==> src/rtl/hdmi_pkg.sv <==
// Shared definitions for the HDMI blanking-period scheduler: phase lengths,
// CTL preamble codes, island owner encoding, state enums and phase helpers.
package hdmi_pkg;

  localparam int D_PRE_LEN   = 8;
  localparam int D_GB_LEN    = 2;
  localparam int D_PKT_LEN   = 32;
  localparam int D_TRAIL_LEN = 2;
  localparam int V_PRE_LEN   = 8;
  localparam int V_GB_LEN    = 2;
  localparam int ISLAND_LEN  = D_PRE_LEN + D_GB_LEN + D_PKT_LEN + D_TRAIL_LEN;

  localparam logic [3:0] CTL_DATA_PRE = 4'b0101;
  localparam logic [3:0] CTL_VID_PRE  = 4'b0001;

  localparam logic [1:0] GRANT_NULL = 2'd0;
  localparam logic [1:0] GRANT_AUD  = 2'd1;
  localparam logic [1:0] GRANT_AVI  = 2'd2;

  typedef enum logic [2:0] {
    DS_IDLE,
    DS_PRE,
    DS_GB_LEAD,
    DS_PKT,
    DS_GB_TRAIL
  } data_state_e;

  typedef enum logic [1:0] {
    VS_IDLE,
    VS_PRE,
    VS_GB
  } vid_state_e;

  // Last counter value of each island phase (phase length - 1).
  function automatic logic [4:0] phase_last(input data_state_e s);
    case (s)
      DS_PRE:      return 5'(D_PRE_LEN - 1);
      DS_GB_LEAD:  return 5'(D_GB_LEN - 1);
      DS_PKT:      return 5'(D_PKT_LEN - 1);
      DS_GB_TRAIL: return 5'(D_TRAIL_LEN - 1);
      default:     return 5'd0;
    endcase
  endfunction

  function automatic data_state_e phase_next(input data_state_e s);
    case (s)
      DS_PRE:     return DS_GB_LEAD;
      DS_GB_LEAD: return DS_PKT;
      DS_PKT:     return DS_GB_TRAIL;
      default:    return DS_IDLE;
    endcase
  endfunction

endpackage

==> src/rtl/hdmi_pkt_arbiter.sv <==
// Fixed-priority packet source selection at the island trigger.
// Ports:
//   trigger  in   island trigger (counter_x match while the island FSM is idle)
//   avi_req  in   AVI InfoFrame request level (highest priority)
//   aud_req  in   audio packet request level
//   fire     out  an island starts this cycle
//   grant    out  owner for the island about to start (null/audio/AVI)
//   avi_ack  out  AVI source wins this trigger
//   aud_ack  out  audio source wins this trigger
module hdmi_pkt_arbiter
  import hdmi_pkg::*;
#(
  parameter int ALWAYS_ISLAND = 1
) (
  input  logic       trigger,
  input  logic       avi_req,
  input  logic       aud_req,
  output logic       fire,
  output logic [1:0] grant,
  output logic       avi_ack,
  output logic       aud_ack
);

  always_comb begin
    grant = GRANT_NULL;
    if (avi_req) begin
      grant = GRANT_AVI;
    end else if (aud_req) begin
      grant = GRANT_AUD;
    end
    // Without a pending request the island is only sent as a null packet
    // when ALWAYS_ISLAND is set.
    fire    = trigger && (avi_req || aud_req || (ALWAYS_ISLAND != 0));
    avi_ack = fire && avi_req;
    aud_ack = fire && !avi_req && aud_req;
  end

endmodule

==> src/rtl/hdmi_island_scheduler.sv <==
// HDMI horizontal-blanking scheduler: data-island sequencing (preamble, guard
// bands, 32-word packet) and video preamble/guard band ahead of active lines.
// Ports:
//   pixclk, reset           pixel clock, asynchronous active-high reset
//   counter_x, counter_y    current pixel column / line
//   avi_req, aud_req        packet source request levels
//   avi_ack, aud_ack        one-cycle grant pulses
//   grant_sel               island owner (0 null, 1 audio, 2 AVI)
//   ctl                     CTL3..CTL0 during preambles
//   terc_data, data_gb      TERC4 period / island guard band
//   video_gb                video guard band
//   pkt_valid, pkt_first, pkt_word   packet word strobes and index
module hdmi_island_scheduler
  import hdmi_pkg::*;
#(
  parameter int DISPLAY_WIDTH  = 640,
  parameter int DISPLAY_HEIGHT = 480,
  parameter int FULL_WIDTH     = 768,
  parameter int FULL_HEIGHT    = 528,
  parameter int DATA_START     = 660,
  parameter int ALWAYS_ISLAND  = 1
) (
  input  logic       pixclk,
  input  logic       reset,
  input  logic [9:0] counter_x,
  input  logic [9:0] counter_y,
  input  logic       avi_req,
  input  logic       aud_req,
  output logic       avi_ack,
  output logic       aud_ack,
  output logic [1:0] grant_sel,
  output logic [3:0] ctl,
  output logic       terc_data,
  output logic       data_gb,
  output logic       video_gb,
  output logic       pkt_valid,
  output logic       pkt_first,
  output logic [4:0] pkt_word
);

  if ((DATA_START < DISPLAY_WIDTH + 12) ||
      (DATA_START + ISLAND_LEN > FULL_WIDTH - 10)) begin : g_param_check
    $error("hdmi_island_scheduler: island overlaps active video or video preamble");
  end

  localparam logic [9:0] X_DATA  = 10'(DATA_START);
  localparam logic [9:0] X_VIDEO = 10'(FULL_WIDTH - 10);
  localparam logic [9:0] Y_LAST  = 10'(FULL_HEIGHT - 1);
  localparam logic [9:0] Y_ACT   = 10'(DISPLAY_HEIGHT);

  data_state_e ds_q, ds_d;
  vid_state_e  vs_q, vs_d;
  logic [4:0]  dcnt_q, dcnt_d;
  logic [2:0]  vcnt_q, vcnt_d;
  logic [1:0]  grant_q, grant_d;
  logic        avi_ack_q, avi_ack_d, aud_ack_q, aud_ack_d;
  logic [3:0]  ctl_q, ctl_d;
  logic        terc_q, terc_d, dgb_q, dgb_d, vgb_q, vgb_d;
  logic        pv_q, pv_d, pf_q, pf_d;
  logic [4:0]  pw_q, pw_d;

  logic       arb_fire, arb_avi_ack, arb_aud_ack;
  logic [1:0] arb_grant;
  logic [9:0] next_y;
  logic       vid_trig;

  hdmi_pkt_arbiter #(
    .ALWAYS_ISLAND(ALWAYS_ISLAND)
  ) u_arb (
    .trigger (ds_q == DS_IDLE && counter_x == X_DATA),
    .avi_req (avi_req),
    .aud_req (aud_req),
    .fire    (arb_fire),
    .grant   (arb_grant),
    .avi_ack (arb_avi_ack),
    .aud_ack (arb_aud_ack)
  );

  // Video preamble precedes a line only if the following line is active.
  always_comb begin
    next_y   = (counter_y == Y_LAST) ? 10'd0 : counter_y + 10'd1;
    vid_trig = (counter_x == X_VIDEO) && (next_y < Y_ACT);
  end

  // Island sequencer: fixed phase lengths, immune to counter_x jumps.
  always_comb begin
    ds_d      = ds_q;
    dcnt_d    = dcnt_q;
    grant_d   = grant_q;
    avi_ack_d = 1'b0;
    aud_ack_d = 1'b0;
    if (ds_q == DS_IDLE) begin
      if (arb_fire) begin
        ds_d      = DS_PRE;
        dcnt_d    = 5'd0;
        grant_d   = arb_grant;
        avi_ack_d = arb_avi_ack;
        aud_ack_d = arb_aud_ack;
      end
    end else if (dcnt_q == phase_last(ds_q)) begin
      ds_d   = phase_next(ds_q);
      dcnt_d = 5'd0;
    end else begin
      dcnt_d = dcnt_q + 5'd1;
    end
  end

  always_comb begin
    vs_d   = vs_q;
    vcnt_d = vcnt_q;
    case (vs_q)
      VS_IDLE: if (vid_trig) begin
        vs_d   = VS_PRE;
        vcnt_d = 3'd0;
      end
      VS_PRE: if (vcnt_q == 3'(V_PRE_LEN - 1)) begin
        vs_d   = VS_GB;
        vcnt_d = 3'd0;
      end else begin
        vcnt_d = vcnt_q + 3'd1;
      end
      VS_GB: if (vcnt_q == 3'(V_GB_LEN - 1)) begin
        vs_d   = VS_IDLE;
        vcnt_d = 3'd0;
      end else begin
        vcnt_d = vcnt_q + 3'd1;
      end
      default: begin
        vs_d   = VS_IDLE;
        vcnt_d = 3'd0;
      end
    endcase
  end

  // Outputs are decoded from the next state so they appear registered,
  // one pixclk after the trigger column is sampled.
  always_comb begin
    ctl_d  = 4'b0000;
    terc_d = 1'b0;
    dgb_d  = 1'b0;
    vgb_d  = 1'b0;
    pv_d   = 1'b0;
    pf_d   = 1'b0;
    pw_d   = 5'd0;
    case (ds_d)
      DS_PRE: ctl_d = CTL_DATA_PRE;
      DS_GB_LEAD, DS_GB_TRAIL: begin
        terc_d = 1'b1;
        dgb_d  = 1'b1;
      end
      DS_PKT: begin
        terc_d = 1'b1;
        pv_d   = 1'b1;
        pf_d   = (dcnt_d == 5'd0);
        pw_d   = dcnt_d;
      end
      default: ;
    endcase
    if (vs_d == VS_PRE) ctl_d = CTL_VID_PRE;
    if (vs_d == VS_GB) vgb_d = 1'b1;
  end

  always_ff @(posedge pixclk or posedge reset) begin
    if (reset) begin
      ds_q      <= DS_IDLE;
      vs_q      <= VS_IDLE;
      dcnt_q    <= 5'd0;
      vcnt_q    <= 3'd0;
      grant_q   <= GRANT_NULL;
      avi_ack_q <= 1'b0;
      aud_ack_q <= 1'b0;
      ctl_q     <= 4'b0000;
      terc_q    <= 1'b0;
      dgb_q     <= 1'b0;
      vgb_q     <= 1'b0;
      pv_q      <= 1'b0;
      pf_q      <= 1'b0;
      pw_q      <= 5'd0;
    end else begin
      ds_q      <= ds_d;
      vs_q      <= vs_d;
      dcnt_q    <= dcnt_d;
      vcnt_q    <= vcnt_d;
      grant_q   <= grant_d;
      avi_ack_q <= avi_ack_d;
      aud_ack_q <= aud_ack_d;
      ctl_q     <= ctl_d;
      terc_q    <= terc_d;
      dgb_q     <= dgb_d;
      vgb_q     <= vgb_d;
      pv_q      <= pv_d;
      pf_q      <= pf_d;
      pw_q      <= pw_d;
    end
  end

  assign avi_ack   = avi_ack_q;
  assign aud_ack   = aud_ack_q;
  assign grant_sel = grant_q;
  assign ctl       = ctl_q;
  assign terc_data = terc_q;
  assign data_gb   = dgb_q;
  assign video_gb  = vgb_q;
  assign pkt_valid = pv_q;
  assign pkt_first = pf_q;
  assign pkt_word  = pw_q;

endmodule

==> config.mk <==
export PLATFORM = ihp-sg13g2
export DESIGN_NAME = hdmi_island_scheduler
export DESIGN_NICKNAME = d
export VERILOG_FILES = /design/src/rtl/hdmi_pkg.sv /design/src/rtl/hdmi_pkt_arbiter.sv /design/src/rtl/hdmi_island_scheduler.sv
export SDC_FILE = /design/constraint.sdc
export NUM_CORES = 1
export LEC_CHECK = 0
export ABC_AREA = 1
export ABC_CLOCK_PERIOD_IN_PS = 1200
export BUFFER_PORTS_ARGS = -buffer_cell sg13g2_buf_2
export CORE_ASPECT_RATIO = 1.25
export CORE_UTILIZATION = 53
export DETAILED_ROUTE_END_ITERATION = 8
export GPL_TIMING_DRIVEN = 0
export PLACE_DENSITY_LB_ADDON = 0.08
export REMOVE_ABC_BUFFERS = 1
export SKIP_CTS_REPAIR_TIMING = 1
export SLEW_MARGIN = 25
export SYNTH_ARGS = -nofsm -noshare
export SYNTH_HDL_FRONTEND = slang
export SYNTH_SLANG_ARGS = --single-unit
==> constraint.sdc <==
create_clock -name pixclk -period 1.2 [get_ports pixclk]
set_input_delay 0.36 -clock pixclk [delete_from_list [all_inputs] [get_ports pixclk]]
set_output_delay 0.36 -clock pixclk [all_outputs]
set_load 0.01 [all_outputs]
# Yosys cells after proc, flatten, opt, wreduce, memory -nomap -nowiden

Index checks and enable logic that the tools add are counted.

Input port bits: 24
Logic and storage cells: 82
Output and inout bits: 18
Register bits after elaboration: 31

Add/sub/neg operators: 3
Equality and inequality tests: 19
Reduce and logical (&&, ||, !) cells: 13
Multiplexer cells: 32
Order comparisons: 1

Operator list:

| kind                  | number |
|---|---|
| $eq 10x10->1 const B  | 3 |
| $mux 5                | 5 |
| $mux 3                | 7 |
| $pmux 3 s3            | 2 |
| $pmux 5 s3            | 1 |
| $eq 3x2->1 const B    | 4 |
| $add 10x1->10 const B | 1 |
| $lt 10x9->1 const B   | 1 |
| $mux 1                | 10 |
| $mux 10               | 1 |
| $eq 3x1->1 const B    | 3 |
| $eq 3x3->1 const B    | 3 |
| $mux 2                | 4 |
| $pmux 2 s3            | 1 |
| $add 5x1->5 const B   | 1 |
| $eq 5x5->1            | 1 |
| $logic_and 1x1->1     | 5 |
| $logic_not 5->1       | 1 |
| $eq 2x1->1 const B    | 2 |
| $eq 2x2->1 const B    | 2 |
| $mux 4                | 1 |
| $reduce_or 2->1       | 2 |
| $add 3x1->3 const B   | 1 |
| $logic_not 3->1       | 1 |
| other kinds (5)       | 5 |

# Longest topological paths before layout

Gate-level depths: netlist of the first run.

Depth in word-level cells: 10
Gate-level depth with buffers: 11
Depth with buffers taken out: 11

# Cells and area by module

Synthesis of the first run repeated with hierarchy kept, for this count alone.

Cells, all modules: 184
Area total of the unflattened synthesis: 2,696.2 sq um

By module, submodules not included:

| module                | area an instance (sq um) | sequential area each (sq um) | times used | cells an instance |
|---|---|---|---|---|
| hdmi_island_scheduler | 2,629.0                  | 1,371.7                      | 1          | 176 |
| hdmi_pkt_arbiter      | 67.1                     | 0.0                          | 1          | 8 |

# Least setup slack after synthesis of the first run

No wires, ideal clock.

Path type: input -> register
From: in counter_x[7]
To: reg ctl_q[2] (netlist: ctl[2])
Cell stages on the path: 8
Setup time: 121 ps
Data required time: 1,079 ps
Data arrival time: 1,034 ps
Buffers on the path: 0
Setup slack: 45 ps
Cell sequence: inv_1 nor2_1 nand3b_1 nor3_1 inv_1 nand3_1 nand2_2 nor2_1

Word-level cells in the longest chain between the ends: 7
Elaborated cells between the ends (all ways): 12
Those cells by class: 4 x eq/ne; 6 x mux; 2 x reduce/logical

RTL lines:

| item                 | line                         | RTL |
|---|---|---|
| from (decl)          | hdmi_island_scheduler.sv:25  | `input logic [9:0] counter_x,` |
| $eq 10x10->1         | hdmi_island_scheduler.sv:70  | `.trigger (ds_q == DS_IDLE && counter_x == X_DATA),` |
| $logic_and 1x1->1    | hdmi_island_scheduler.sv:70  |  |
| $mux 3               | hdmi_island_scheduler.sv:93  | `if (arb_fire) begin` |
| $mux 3               | hdmi_island_scheduler.sv:92  | `if (ds_q == DS_IDLE) begin` |
| named net ds_d[0]    | hdmi_island_scheduler.sv:51  | `data_state_e ds_q, ds_d;` |
| $eq 3x1->1           | hdmi_island_scheduler.sv:145 | `case (ds_d)` |
| $mux 3               | hdmi_island_scheduler.sv:145 |  |
| $mux 4               | hdmi_island_scheduler.sv:159 | `if (vs_d == VS_PRE) ctl_d = CTL_VID_PRE;` |
| named net ctl_d[2]   | hdmi_island_scheduler.sv:57  | `logic [3:0] ctl_q, ctl_d;` |
| to (signal assigned) | hdmi_island_scheduler.sv:187 | `ctl_q <= ctl_d;` |
| to (decl)            | hdmi_island_scheduler.sv:57  |  |

The timed path passes the listed nets, and every way through them passes these cells.
A chain may end at the register's enable or synchronous reset.

# Worst setup path in the final report of the first run

From: reg ds_q[2]
To: reg pw_q[0] (netlist: pkt_word[0])

Word-level cells in the longest chain between the ends: 9
Elaborated cells between the ends (all ways): 19
Those cells by class: 6 x eq/ne; 10 x mux; 3 x reduce/logical

RTL lines:

| item                                            | line                           | RTL |
|---|---|---|
| from (decl)                                     | hdmi_island_scheduler.sv:51    |  |
| from (signal assigned)                          | hdmi_island_scheduler.sv:180   | `ds_q <= ds_d;` |
| $eq 3x2->1 / $eq 3x3->1 (equally long branches) | hdmi_pkg.sv:36, hdmi_pkg.sv:46 |  |
| $reduce_or 2->1 (no line)                       | n/a                            |  |
| $pmux 5 s3                                      | hdmi_pkg.sv:36                 | `case (s)` |
| $mux 5                                          | hdmi_island_scheduler.sv:92    |  |
| $eq 5x5->1                                      | hdmi_island_scheduler.sv:100   | `end else if (dcnt_q == phase_last(ds_q)) begin` |
| $mux 3                                          | hdmi_island_scheduler.sv:100   |  |
| $mux 3 (*)                                      | hdmi_island_scheduler.sv:92    |  |
| named net ds_d[1]                               | hdmi_island_scheduler.sv:51    |  |
| $eq 3x2->1 (*)                                  | hdmi_island_scheduler.sv:145   |  |
| $mux 5 (*)                                      | hdmi_island_scheduler.sv:145   |  |
| named net pw_d[0]                               | hdmi_island_scheduler.sv:60    | `logic [4:0] pw_q, pw_d;` |
| to (signal assigned)                            | hdmi_island_scheduler.sv:193   | `pw_q <= pw_d;` |
| to (decl)                                       | hdmi_island_scheduler.sv:60    |  |

Mark *: on every way through the listed nets, which the timed path passes. The rest lies on a longest branch. The select of a mux whose other input is x is not followed.

==> metrics.csv, run 1 <==
metric,value,unit
hold_viol,0,
worstMarginPinSlew,0.224,ns
finalNetCount,281,
cp.depth,11,
power_switching,0.000423,W
power.density,618,nW/µm²
rsz0062_at_grt,yes,
grt_pass1_vias,1237,
reg2reg_depth,11,
crit_top_cell,nand2_2,
timing.final.crit_share,107,%
routabilityCongestion,0.436,
required,1.27,ns
worst_hold_path_type,reg -> reg,
worst_path_max_delay_cell,dfrbpq_2,
combPwrFrac,16.9,%
dominantRegCellSynth,dfrbpq_1,
wl_per_cell,20.9,µm
syn_inst,192,
min_path_cells,1,
setup-violations-final,10,
violations,setup timing,
numPortBuffers,39,
vias,1392,
avgSynthCellArea,14.2,µm²
grt_max_degree,9,
crit_buf_inv,3,
synth.distinct_cells,23,
synthToLayoutAreaGrowth,23.9,%
h-tree-depth,2,
clock.fmax,781,MHz
drive_gt1_share,29.4,%
drt_wl_total,5.34,mm
max_stage_delay,0.24,ns
period_needed,1.28,ns
die_y,115,µm
crit_fanout,8,
maxSlewHeadroom,91.1,%
pin_count,42,
p_seq_share,67.0,%
dieArea,11400,µm²
ant_nets,0,
tritoncts,built,
start_util,56.8,%
crit_path_cell_trace,inv_8 > nand3_1 > nand2_1 > nand2_2 > nor2b_2 > buf_1 > nand3b_1 > nand2_2 > nand2_2 > buf_8 > nor3_2,
rows,20,
grt_antenna_before_repair,0,
synth_warnings,1,
synth_seq_cells,28,
crit_family,simple AND/OR/NAND/NOR gates,
finalClockSkew,0.00444,ns
final_core_util,70.4,%
final_cell_mix,"39 x buf_2, 38 x nand2_1, 27 x inv_1",
die_x,99.1,µm
synth_seq_area_share,50.4,%
tap_cells,0,
final_common_cell,buf_2,
via_per_inst,5.46,
initialDrtViolationCount,114,
clk_pin_slew_worst_paths,0.05,ns
clock-sinks,28,
clk_latency,0.19,ns
grt-ovfl-total,0,
drv_fanout,0,
grt_util_all_layers,6.42,%
max-cap-violations,0,
fin_ws,-0.0811,ns
holdWs,0.310,ns
switching_share,20.3,%
core_area,4790,µm²
drv_slew,0,
p_leak,107,nW
cts_buffers,5,
p_total,0.00208,W
setup_tns,-0.629,ns
crit_type,reg -> reg,
diodes,0,
hpwlAfterDp,4.15,mm
arrival,1.35,ns
drtPass1Iterations,4,
drc,0,
status,"finished, violations left",
root_buffer,buf_4,
cp-start-kind,flop,
ir_worst_vdd,11900,µV
p_clk_share,16.1,%
syn_area,2720,µm²
grt_pass1_wl,7.79,mm
end_kind,flop,
max-clock-path-buffers,2,
p_int,0.00166,W
## registers in the layout, indices dropped and copies added, names as in the netlist, 2 cells and up
name       cells
ctl            2
dcnt_q         5
ds_q           3
grant_sel      2
pkt_word       5
vcnt_q         3
## cell type report
cell class	instances	area (µm²)
Clock buffer	5	72.6
Fill cell	243	1420
Inverter	29	172
Multi-Input combinational cell	132	1220
Sequential cell	28	1380
Tie cell	2	14.5
Timing Repair Buffer	59	515
## cell usage after synthesis (3+ instances only)
cell type	count	area, µm²
nand2_1	42	305
nand2b_1	4	36.3
o21ai_1	6	54.4
a21oi_1	4	36.3
nor2_2	4	43.5
inv_1	28	152
nor3_1	9	81.6
nor2_1	20	145
nand3_1	16	145
nand2_2	8	87.1
nor2b_1	4	36.3
a21o_1	3	38.1
dfrbpq_1	28	1370
xnor2_1	3	43.5
## power groups by stage
stage	sequential [W]	combinational (W)	clock, W
after detailed placement	0.00141	0.000300	0
after global routing	0.00140	0.000397	0.000373
after CTS	0.00139	0.000303	0.000343
final	0.00139	0.000352	0.000336
after floorplan	0.00140	0.000207	0
after global placement	0.00141	0.000282	0
## metrics by stage
stage / area [µm²] / worst slack [ns] / instances
2_1_floorplan: 2710 / 0.0448 / 191
3_3_place_gp: 3070 / -0.247 / 230
3_5_place_dp: 3100 / -0.273 / 234
4_1_cts: 3170 / -0.160 / 239
5_1_grt: 3370 / -0.157 / 255
6_report: 3370 / -0.0811 / 255
## cells by family (layout without fill, tap and decap cells)
logic type / after synthesis / after routing / synth area share (%)
AOI/OAI and AO/OA: 13 / 13 / 4.73
xor gates and xnor gates: 3 / 3 / 1.60
buffers and inverters: 31 / 93 / 6.80
DFF: 28 / 28 / 50.4
other: 1 / 2 / 0.267
and+or+nand+nor: 116 / 116 / 36.2
## metal layers
metal	vias up	wire [µm]	global-route usage (%)	share of wire [%]
Metal4	0	179	0	3.4
Metal1	745	-	-	-
Metal3	31	1790	7.75	34
Metal5	-	0	0	0
Metal2	616	3360	19.5	63
## worst paths after layout
| path | start | end | slack (ns) |
|---|---|---|---|
| max in group asynchronous | reset | pkt_word[0] | 0.09 |
| worst min register to register | grant_sel[0] | grant_sel[0] | 0.31 |
| worst max-delay path | ds_q[2] | pkt_word[0] | -0.08 |
| worst max register to register | ds_q[2] | pkt_word[0] | -0.08 |
| worst min-delay path | grant_sel[0] | grant_sel[0] | 0.31 |
| min in group asynchronous | reset | video_gb | 0.57 |
No activity file was read; power rests on OpenSTA's default activity.
==> run 2: changes to the inputs <==
- ABC_CLOCK_PERIOD_IN_PS: 1200 -> 1650
- CORE_UTILIZATION: 53 -> 55
- SYNTH_HIERARCHICAL: default -> 1
- clock period: 1.2 -> 1.65 ns (I/O delays scaled with it)
==> metrics.csv, run 2 <==
metric,value,unit,change
status,completed,,"was finished, violations left"
synth.most_common_cell,nand2_1,,unchanged
grt_pass1_vias,1243,,was 1237
arrival,1.60,ns,was 1.35 ns
final_common_cell,buf_2,,unchanged
p_clk_share,18.7,%,was 16.1%
drtPass1Iterations,4,,unchanged
root_buffer,buf_4,,unchanged
crit_fanout,6,,was 8
synth_seq_area_share,50.9,%,was 50.4%
rows,20,,unchanged
diodes,0,,unchanged
finalNonFillerCells,231,,was 255
drc,0,,unchanged
crit_buf_inv,2,,was 3
grt-ovfl-total,0,,unchanged
via_per_inst,5.38,,was 5.46
die_x,97.6,µm,was 99.1 µm
clk_latency,0.20,ns,was 0.19 ns
avgSynthCellArea,14.7,µm²,was 14.2 µm²
syn_area,2700,µm²,was 2720 µm²
start_util,57.6,%,was 56.8%
worst_hold_path_type,reg -> reg,,unchanged
setup-violations-final,0,,was 10
finalNetCount,257,,was 281
design_area,3160,µm²,was 3370 µm²
grt_max_degree,9,,unchanged
post-place-cells,225,,was 234
synth_commonest_cells,"36 x nand2_1, 28 x dfrbpq_1, 24 x inv_1, 18 x nor2_1, 12 x nand3_1",,"was 42 x nand2_1, 28 x dfrbpq_1, 28 x inv_1, 20 x nor2_1, 16 x nand3_1"
grt_util_metal4,0,%,unchanged
synthTopCellsByArea,"dfrbpq_1 51%, nand2_1 9.7%, inv_1 4.8%, nor2_1 4.8%, nand3_1 4.0%",,"was dfrbpq_1 50%, nand2_1 11%, inv_1 5.6%, nand3_1 5.3%, nor2_1 5.3%"
metal3_usage,9.76,%,was 7.75%
hold_viol,0,,unchanged
fin_ws,0.113,ns,was -0.0811 ns
end_kind,flop,,unchanged
drv_fanout,0,,unchanged
seqCellArea,1370,µm²,was 1380 µm²
final_cell_mix,"39 x buf_2, 36 x nand2_1, 28 x dfrbpq_1",,"was 39 x buf_2, 38 x nand2_1, 27 x inv_1"
routabilityCongestion,0.623,,was 0.436
numPortBuffers,39,,unchanged
power_switching,0.000195,W,was 0.000423 W
synth_seq_cells,28,,unchanged
dominantRegCellSynth,dfrbpq_1,,unchanged
die_y,113,µm,was 115 µm
p_leak,108,nW,was 107 nW
synth_warnings,4,,was 1
finalClockSkew,0.00476,ns,was 0.00444 ns
drt_wl_total,4.81,mm,was 5.34 mm
place_area,3060,µm²,was 3100 µm²
post-place-ws,-0.321,ns,was -0.273 ns
dieArea,11100,µm²,was 11400 µm²
synth.distinct_cells,28,,was 23
core_area,4680,µm²,was 4790 µm²
grt_util_all_layers,6.51,%,was 6.42%
worst_path_max_delay_cell,and4_2,,was dfrbpq_2
initialDrtViolationCount,35,,was 114
yosysTopAreaCellShare,50.9,%,was 50.4%
max_stage_delay,0.24,ns,about the same
h-tree-depth,2,,unchanged
timing.final.crit_share,93.1,%,
hpwlAfterDp,3.96,mm,was 4.15 mm
drive_gt1_share,26.8,%,was 29.4%
wl_per_cell,20.8,µm,was 20.9 µm
worstMarginPinSlew,0.230,ns,was 0.224 ns
syn_inst,184,,was 192
power.density,413,nW/µm²,was 618 nW/µm²
clock-sinks,28,,unchanged
synth_top_area_cell,dfrbpq_1,,unchanged
crit_path_cell_trace,buf_2 > or2_1 > nor4_2 > and4_2 > nor2b_2 > inv_1 > nand3_1 > nand2_2 > nor2b_1,,was inv_8 > nand3_1 > nand2_1 > nand2_2 > nor2b_2 > buf_1 > nand3b_1 > nand2_2 > nand2_2 > buf_8 > nor3_2
combPwrFrac,7.3,%,was 16.9%
synthToLayoutAreaGrowth,17.2,%,was 23.9%
ir_worst_vdd,2710,µV,was 11900 µV
clk_pin_slew_worst_paths,0.04,ns,was 0.05 ns
multi_input_area,1130,µm²,was 1220 µm²
fillers,254,,was 243
period_needed,1.54,ns,
top_usage_layer,Metal2,,unchanged
max-clock-path-buffers,2,,unchanged
crit_type,in -> reg,,was reg -> reg
p_seq_share,74.0,%,was 67.0%
maxSlewHeadroom,90.8,%,was 91.1%
final_core_util,67.5,%,was 70.4%
required,1.72,ns,was 1.27 ns
drv_slew,0,,unchanged
switching_share,14.9,%,was 20.3%
cp-start-kind,primary input,,was flop
clock.fmax,651,MHz,
tap_cells,0,,unchanged
grt_pass1_wl,7.62,mm,was 7.79 mm
use_metal2,17.3,%,was 19.5%
p_int,0.00111,W,was 0.00166 W
grt_antenna_before_repair,0,,unchanged
vias,1243,,was 1392
max-cap-violations,0,,unchanged
ant_nets,0,,unchanged
crit_family,simple AND/OR/NAND/NOR gates,,unchanged
tritoncts,built,,unchanged
pin_count,42,,unchanged
cts_buffers,5,,unchanged
-- run 2: cell types whose count changed after synthesis, sizes merged, moves of 4 or more --
cell   before  now
nand2      50   43
nor3        9    2
nor2b       5   10
a21oi       4    8
nand3      16   12
nor2       24   20
-- run 2: worst paths after layout --
check	end	from	cells past startpoint	slack [ns]
worst max-delay path	pkt_word[1]	counter_x[8]	9	0.11
worst min-delay path	grant_sel[1]	grant_sel[1]	1	0.32
worst max register to register	data_gb	ds_q[1]	10	0.27
worst min register to register	grant_sel[1]	grant_sel[1]	1	0.32
max in group asynchronous	pkt_word[1]	reset	5	0.48
min in group asynchronous	pkt_word[0]	reset	3	0.62
-- run 2: cells by family after synthesis --
kind of cell | count (synthesis) | synth area share [%]
DFF | 28 | 50.9
buffers and inverters | 31 | 7.40
xor gates and xnor gates | 3 | 1.62
AOI/OAI and AO/OA | 17 | 5.92
and+or+nand+nor | 102 | 32.6
other | 1 | 0.269
muxes | 2 | 1.35
-- run 2: routing by layer --
metal	vias to the layer above	wire (µm)	share of wire, %
Metal5	-	0	0
Metal4	0	77	1.6
Metal3	12	2090	44
Metal2	539	2640	55
Metal1	692	-	-
-- run 2: layout make-up --
type	instances	share of cell area, %
clock buffers	5	2.30
tie cells	2	0.459
repair buffers	45	12.6
multi-input cells	124	35.9
flip-flops and latches	28	43.4
inverters	27	5.40
-- run 2: power by group through the flow --
stage	Clock (W)	Combinational [W]	Sequential [W]
CTS	0.000254	0.0000951	0.000964
floorplan	0	0.0000588	0.000975
global route	0.000286	0.000106	0.000965
finish	0.000243	0.0000959	0.000966
global placement	0	0.0000857	0.000979
detailed placement	0	0.0000942	0.000978
-- run 2: stage by stage --
stage | hold WS (ns) | setup TNS, ns | power [W]
detailed placement | 0.311 | -3.08 | 0.00107
finish | 0.322 | 0 | 0.00130
global placement | 0.304 | -2.19 | 0.00106
CTS | 0.323 | -0.652 | 0.00131
global route | 0.349 | -0.00266 | 0.00136
floorplan | 0.283 | 0 | 0.00103
==> run 3: changes to the inputs <==
- GPL_ROUTABILITY_DRIVEN: default -> 1
- SYNTH_HIERARCHICAL: 1 -> default
==> metrics.csv, run 3 (synthesis results as in run 1) <==
metric,value,unit,change
status,completed,,unchanged
final_core_util,67.2,%,was 67.5%
combPwrFrac,14.9,%,was 7.3%
max_stage_delay,0.28,ns,was 0.24 ns
root_buffer,buf_4,,unchanged
start_util,57.7,%,was 57.6%
required,1.71,ns,was 1.72 ns
end_kind,flop,,unchanged
tap_cells,0,,unchanged
finalClockSkew,0.00477,ns,was 0.00476 ns
via_per_inst,5.52,,was 5.38
crit_path_cell_trace,inv_1 > nor2_2 > nand2_1 > nand2_1 > nor2b_2 > nand2_2 > nand2_2 > nand3_1 > o21ai_1,,was buf_2 > or2_1 > nor4_2 > and4_2 > nor2b_2 > inv_1 > nand3_1 > nand2_2 > nor2b_1
drt_wl_total,4.95,mm,was 4.81 mm
final_common_cell,nand2_1,,was buf_2
synthToLayoutAreaGrowth,16.5,%,was 17.2%
tritoncts,built,,unchanged
pin_count,42,,unchanged
cp-start-kind,flop,,was primary input
grt_pass1_vias,1205,,was 1243
numPortBuffers,39,,unchanged
core_area,4720,µm²,was 4680 µm²
die_y,114,µm,was 113 µm
final_cell_mix,"42 x nand2_1, 39 x buf_2, 28 x inv_1, 28 x dfrbpq_1, 20 x nor2_1",,"was 39 x buf_2, 36 x nand2_1, 28 x dfrbpq_1"
clk_pin_slew_worst_paths,0.05,ns,was 0.04 ns
worst_hold_path_type,reg -> reg,,unchanged
power_switching,0.000292,W,was 0.000195 W
multi_input_area,1160,µm²,was 1130 µm²
setup-violations-final,0,,unchanged
period_needed,1.40,ns,was 1.54 ns
wl_metal2,3.07,mm,was 2.64 mm
power.density,466,nW/µm²,was 413 nW/µm²
seqCellArea,1370,µm²,unchanged
clock.fmax,712,MHz,was 651 MHz
wl_metal4,141,µm,was 77 µm
grt_max_degree,9,,unchanged
crit_fanout,7,,was 6
grt-ovfl-total,0,,unchanged
max-clock-path-buffers,2,,unchanged
switching_share,19.8,%,was 14.9%
p_seq_share,68.5,%,was 74.0%
hpwlAfterDp,4.07,mm,was 3.96 mm
holdWs,0.316,ns,was 0.322 ns
max-cap-violations,0,,unchanged
worstMarginPinSlew,0.247,ns,was 0.230 ns
clock-sinks,28,,unchanged
grt_util_all_layers,6.36,%,was 6.51%
p_leak,113,nW,was 108 nW
rows,20,,unchanged
drtPass1Iterations,4,,unchanged
grt_pass1_wl,7.57,mm,was 7.62 mm
dr_wl_metal3,1.74,mm,was 2.09 mm
grt_antenna_before_repair,0,,unchanged
drv_fanout,0,,unchanged
ant_nets,0,,unchanged
clk_latency,0.19,ns,was 0.20 ns
timing.final.crit_share,85.1,%,was 93.1%
die_x,97.9,µm,was 97.6 µm
diodes,0,,unchanged
cts_buffers,5,,unchanged
vias,1319,,was 1243
drc,0,,unchanged
routabilityCongestion,0.436,,was 0.623
p_clk_share,16.6,%,was 18.7%
maxSlewHeadroom,90.1,%,was 90.8%
worst_path_max_delay_cell,dfrbpq_1,,was and4_2
p_int,0.00119,W,was 0.00111 W
drv_slew,0,,unchanged
hold_viol,0,,unchanged
initialDrtViolationCount,76,,was 35
h-tree-depth,2,,unchanged
crit_type,reg -> reg,,was in -> reg
dieArea,11100,µm²,about the same
arrival,1.46,ns,was 1.60 ns
fillers,240,,was 254
drive_gt1_share,24.7,%,was 26.8%
setup_tns,0,ns,unchanged
wl_per_cell,20.7,µm,was 20.8 µm
ir_worst_vdd,3930,µV,was 2710 µV
rsz0062_at_grt,no,,
finalNetCount,265,,was 257
==> run 3: cell types whose count changed in the layout (fill, tap and decap cells not counted), moves of 3 or more <==
cell,previous run,this run
inv_1,24,28
nand2b_1,7,4
nand3_1,12,16
nor2b_1,7,4
nand2_1,36,42
a21oi_1,8,4
nor3_1,1,9
==> run 3: final timing paths <==
check / start / to / slack, ns / depth (start not counted)
worst min-delay path: grant_sel[0] / grant_sel[0] / 0.32 / 1
worst min register to register: grant_sel[0] / grant_sel[0] / 0.32 / 1
max in group asynchronous: reset / dcnt_q[4] / 0.66 / 4
min in group asynchronous: reset / pkt_word[4] / 0.69 / 3
worst max-delay path: ds_q[0] / terc_data / 0.25 / 9
worst max register to register: ds_q[0] / terc_data / 0.25 / 9
==> run 3: area by class of cell <==
type                    instances  area share [%]
flip-flops and latches         28            43.3
multi-input cells             132            36.5
repair buffers                 43            12.1
inverters                      29            5.38
clock buffers                   5            2.29
tie cells                       2           0.458
==> run 3: stage by stage <==
step                      instance area, µm²  total power [W]  instances  setup slack (ns)
after CTS                               3170          0.00148        239             0.226
after global placement                  3070          0.00123        230            0.0565
after floorplan                         2710          0.00117        191             0.360
final                                   3170          0.00148        239             0.245
after global routing                    3170          0.00154        239            0.0694
after detailed placement                3100          0.00124        234            0.0266
==> run 3: per-layer routing <==
metal | GRT usage [%] | up-vias | part of all wire (%)
Metal5 | 0 | - | 0
Metal4 | 0.182 | 2 | 2.8
Metal3 | 7.35 | 33 | 35
Metal2 | 19.7 | 572 | 62
Metal1 | - | 712 | -
==> run 3: critical path: cells and delay by family (launching register included) <==
kind | cells | cell delay (ns)
AOI/OAI and AO/OA | 1 | 0.14
and+or+nand+nor | 7 | 0.78
DFF | 1 | 0.28
buffers and inverters | 1 | 0.07
==> run 3: power by group through the flow <==
stage	registers (W)	clock network, W	logic [W]
final	0.00101	0.000245	0.000220
after global routing	0.00101	0.000276	0.000246
after CTS	0.00101	0.000253	0.000219
after detailed placement	0.00102	0	0.000217
after global placement	0.00102	0	0.000205
after floorplan	0.00102	0	0.000151
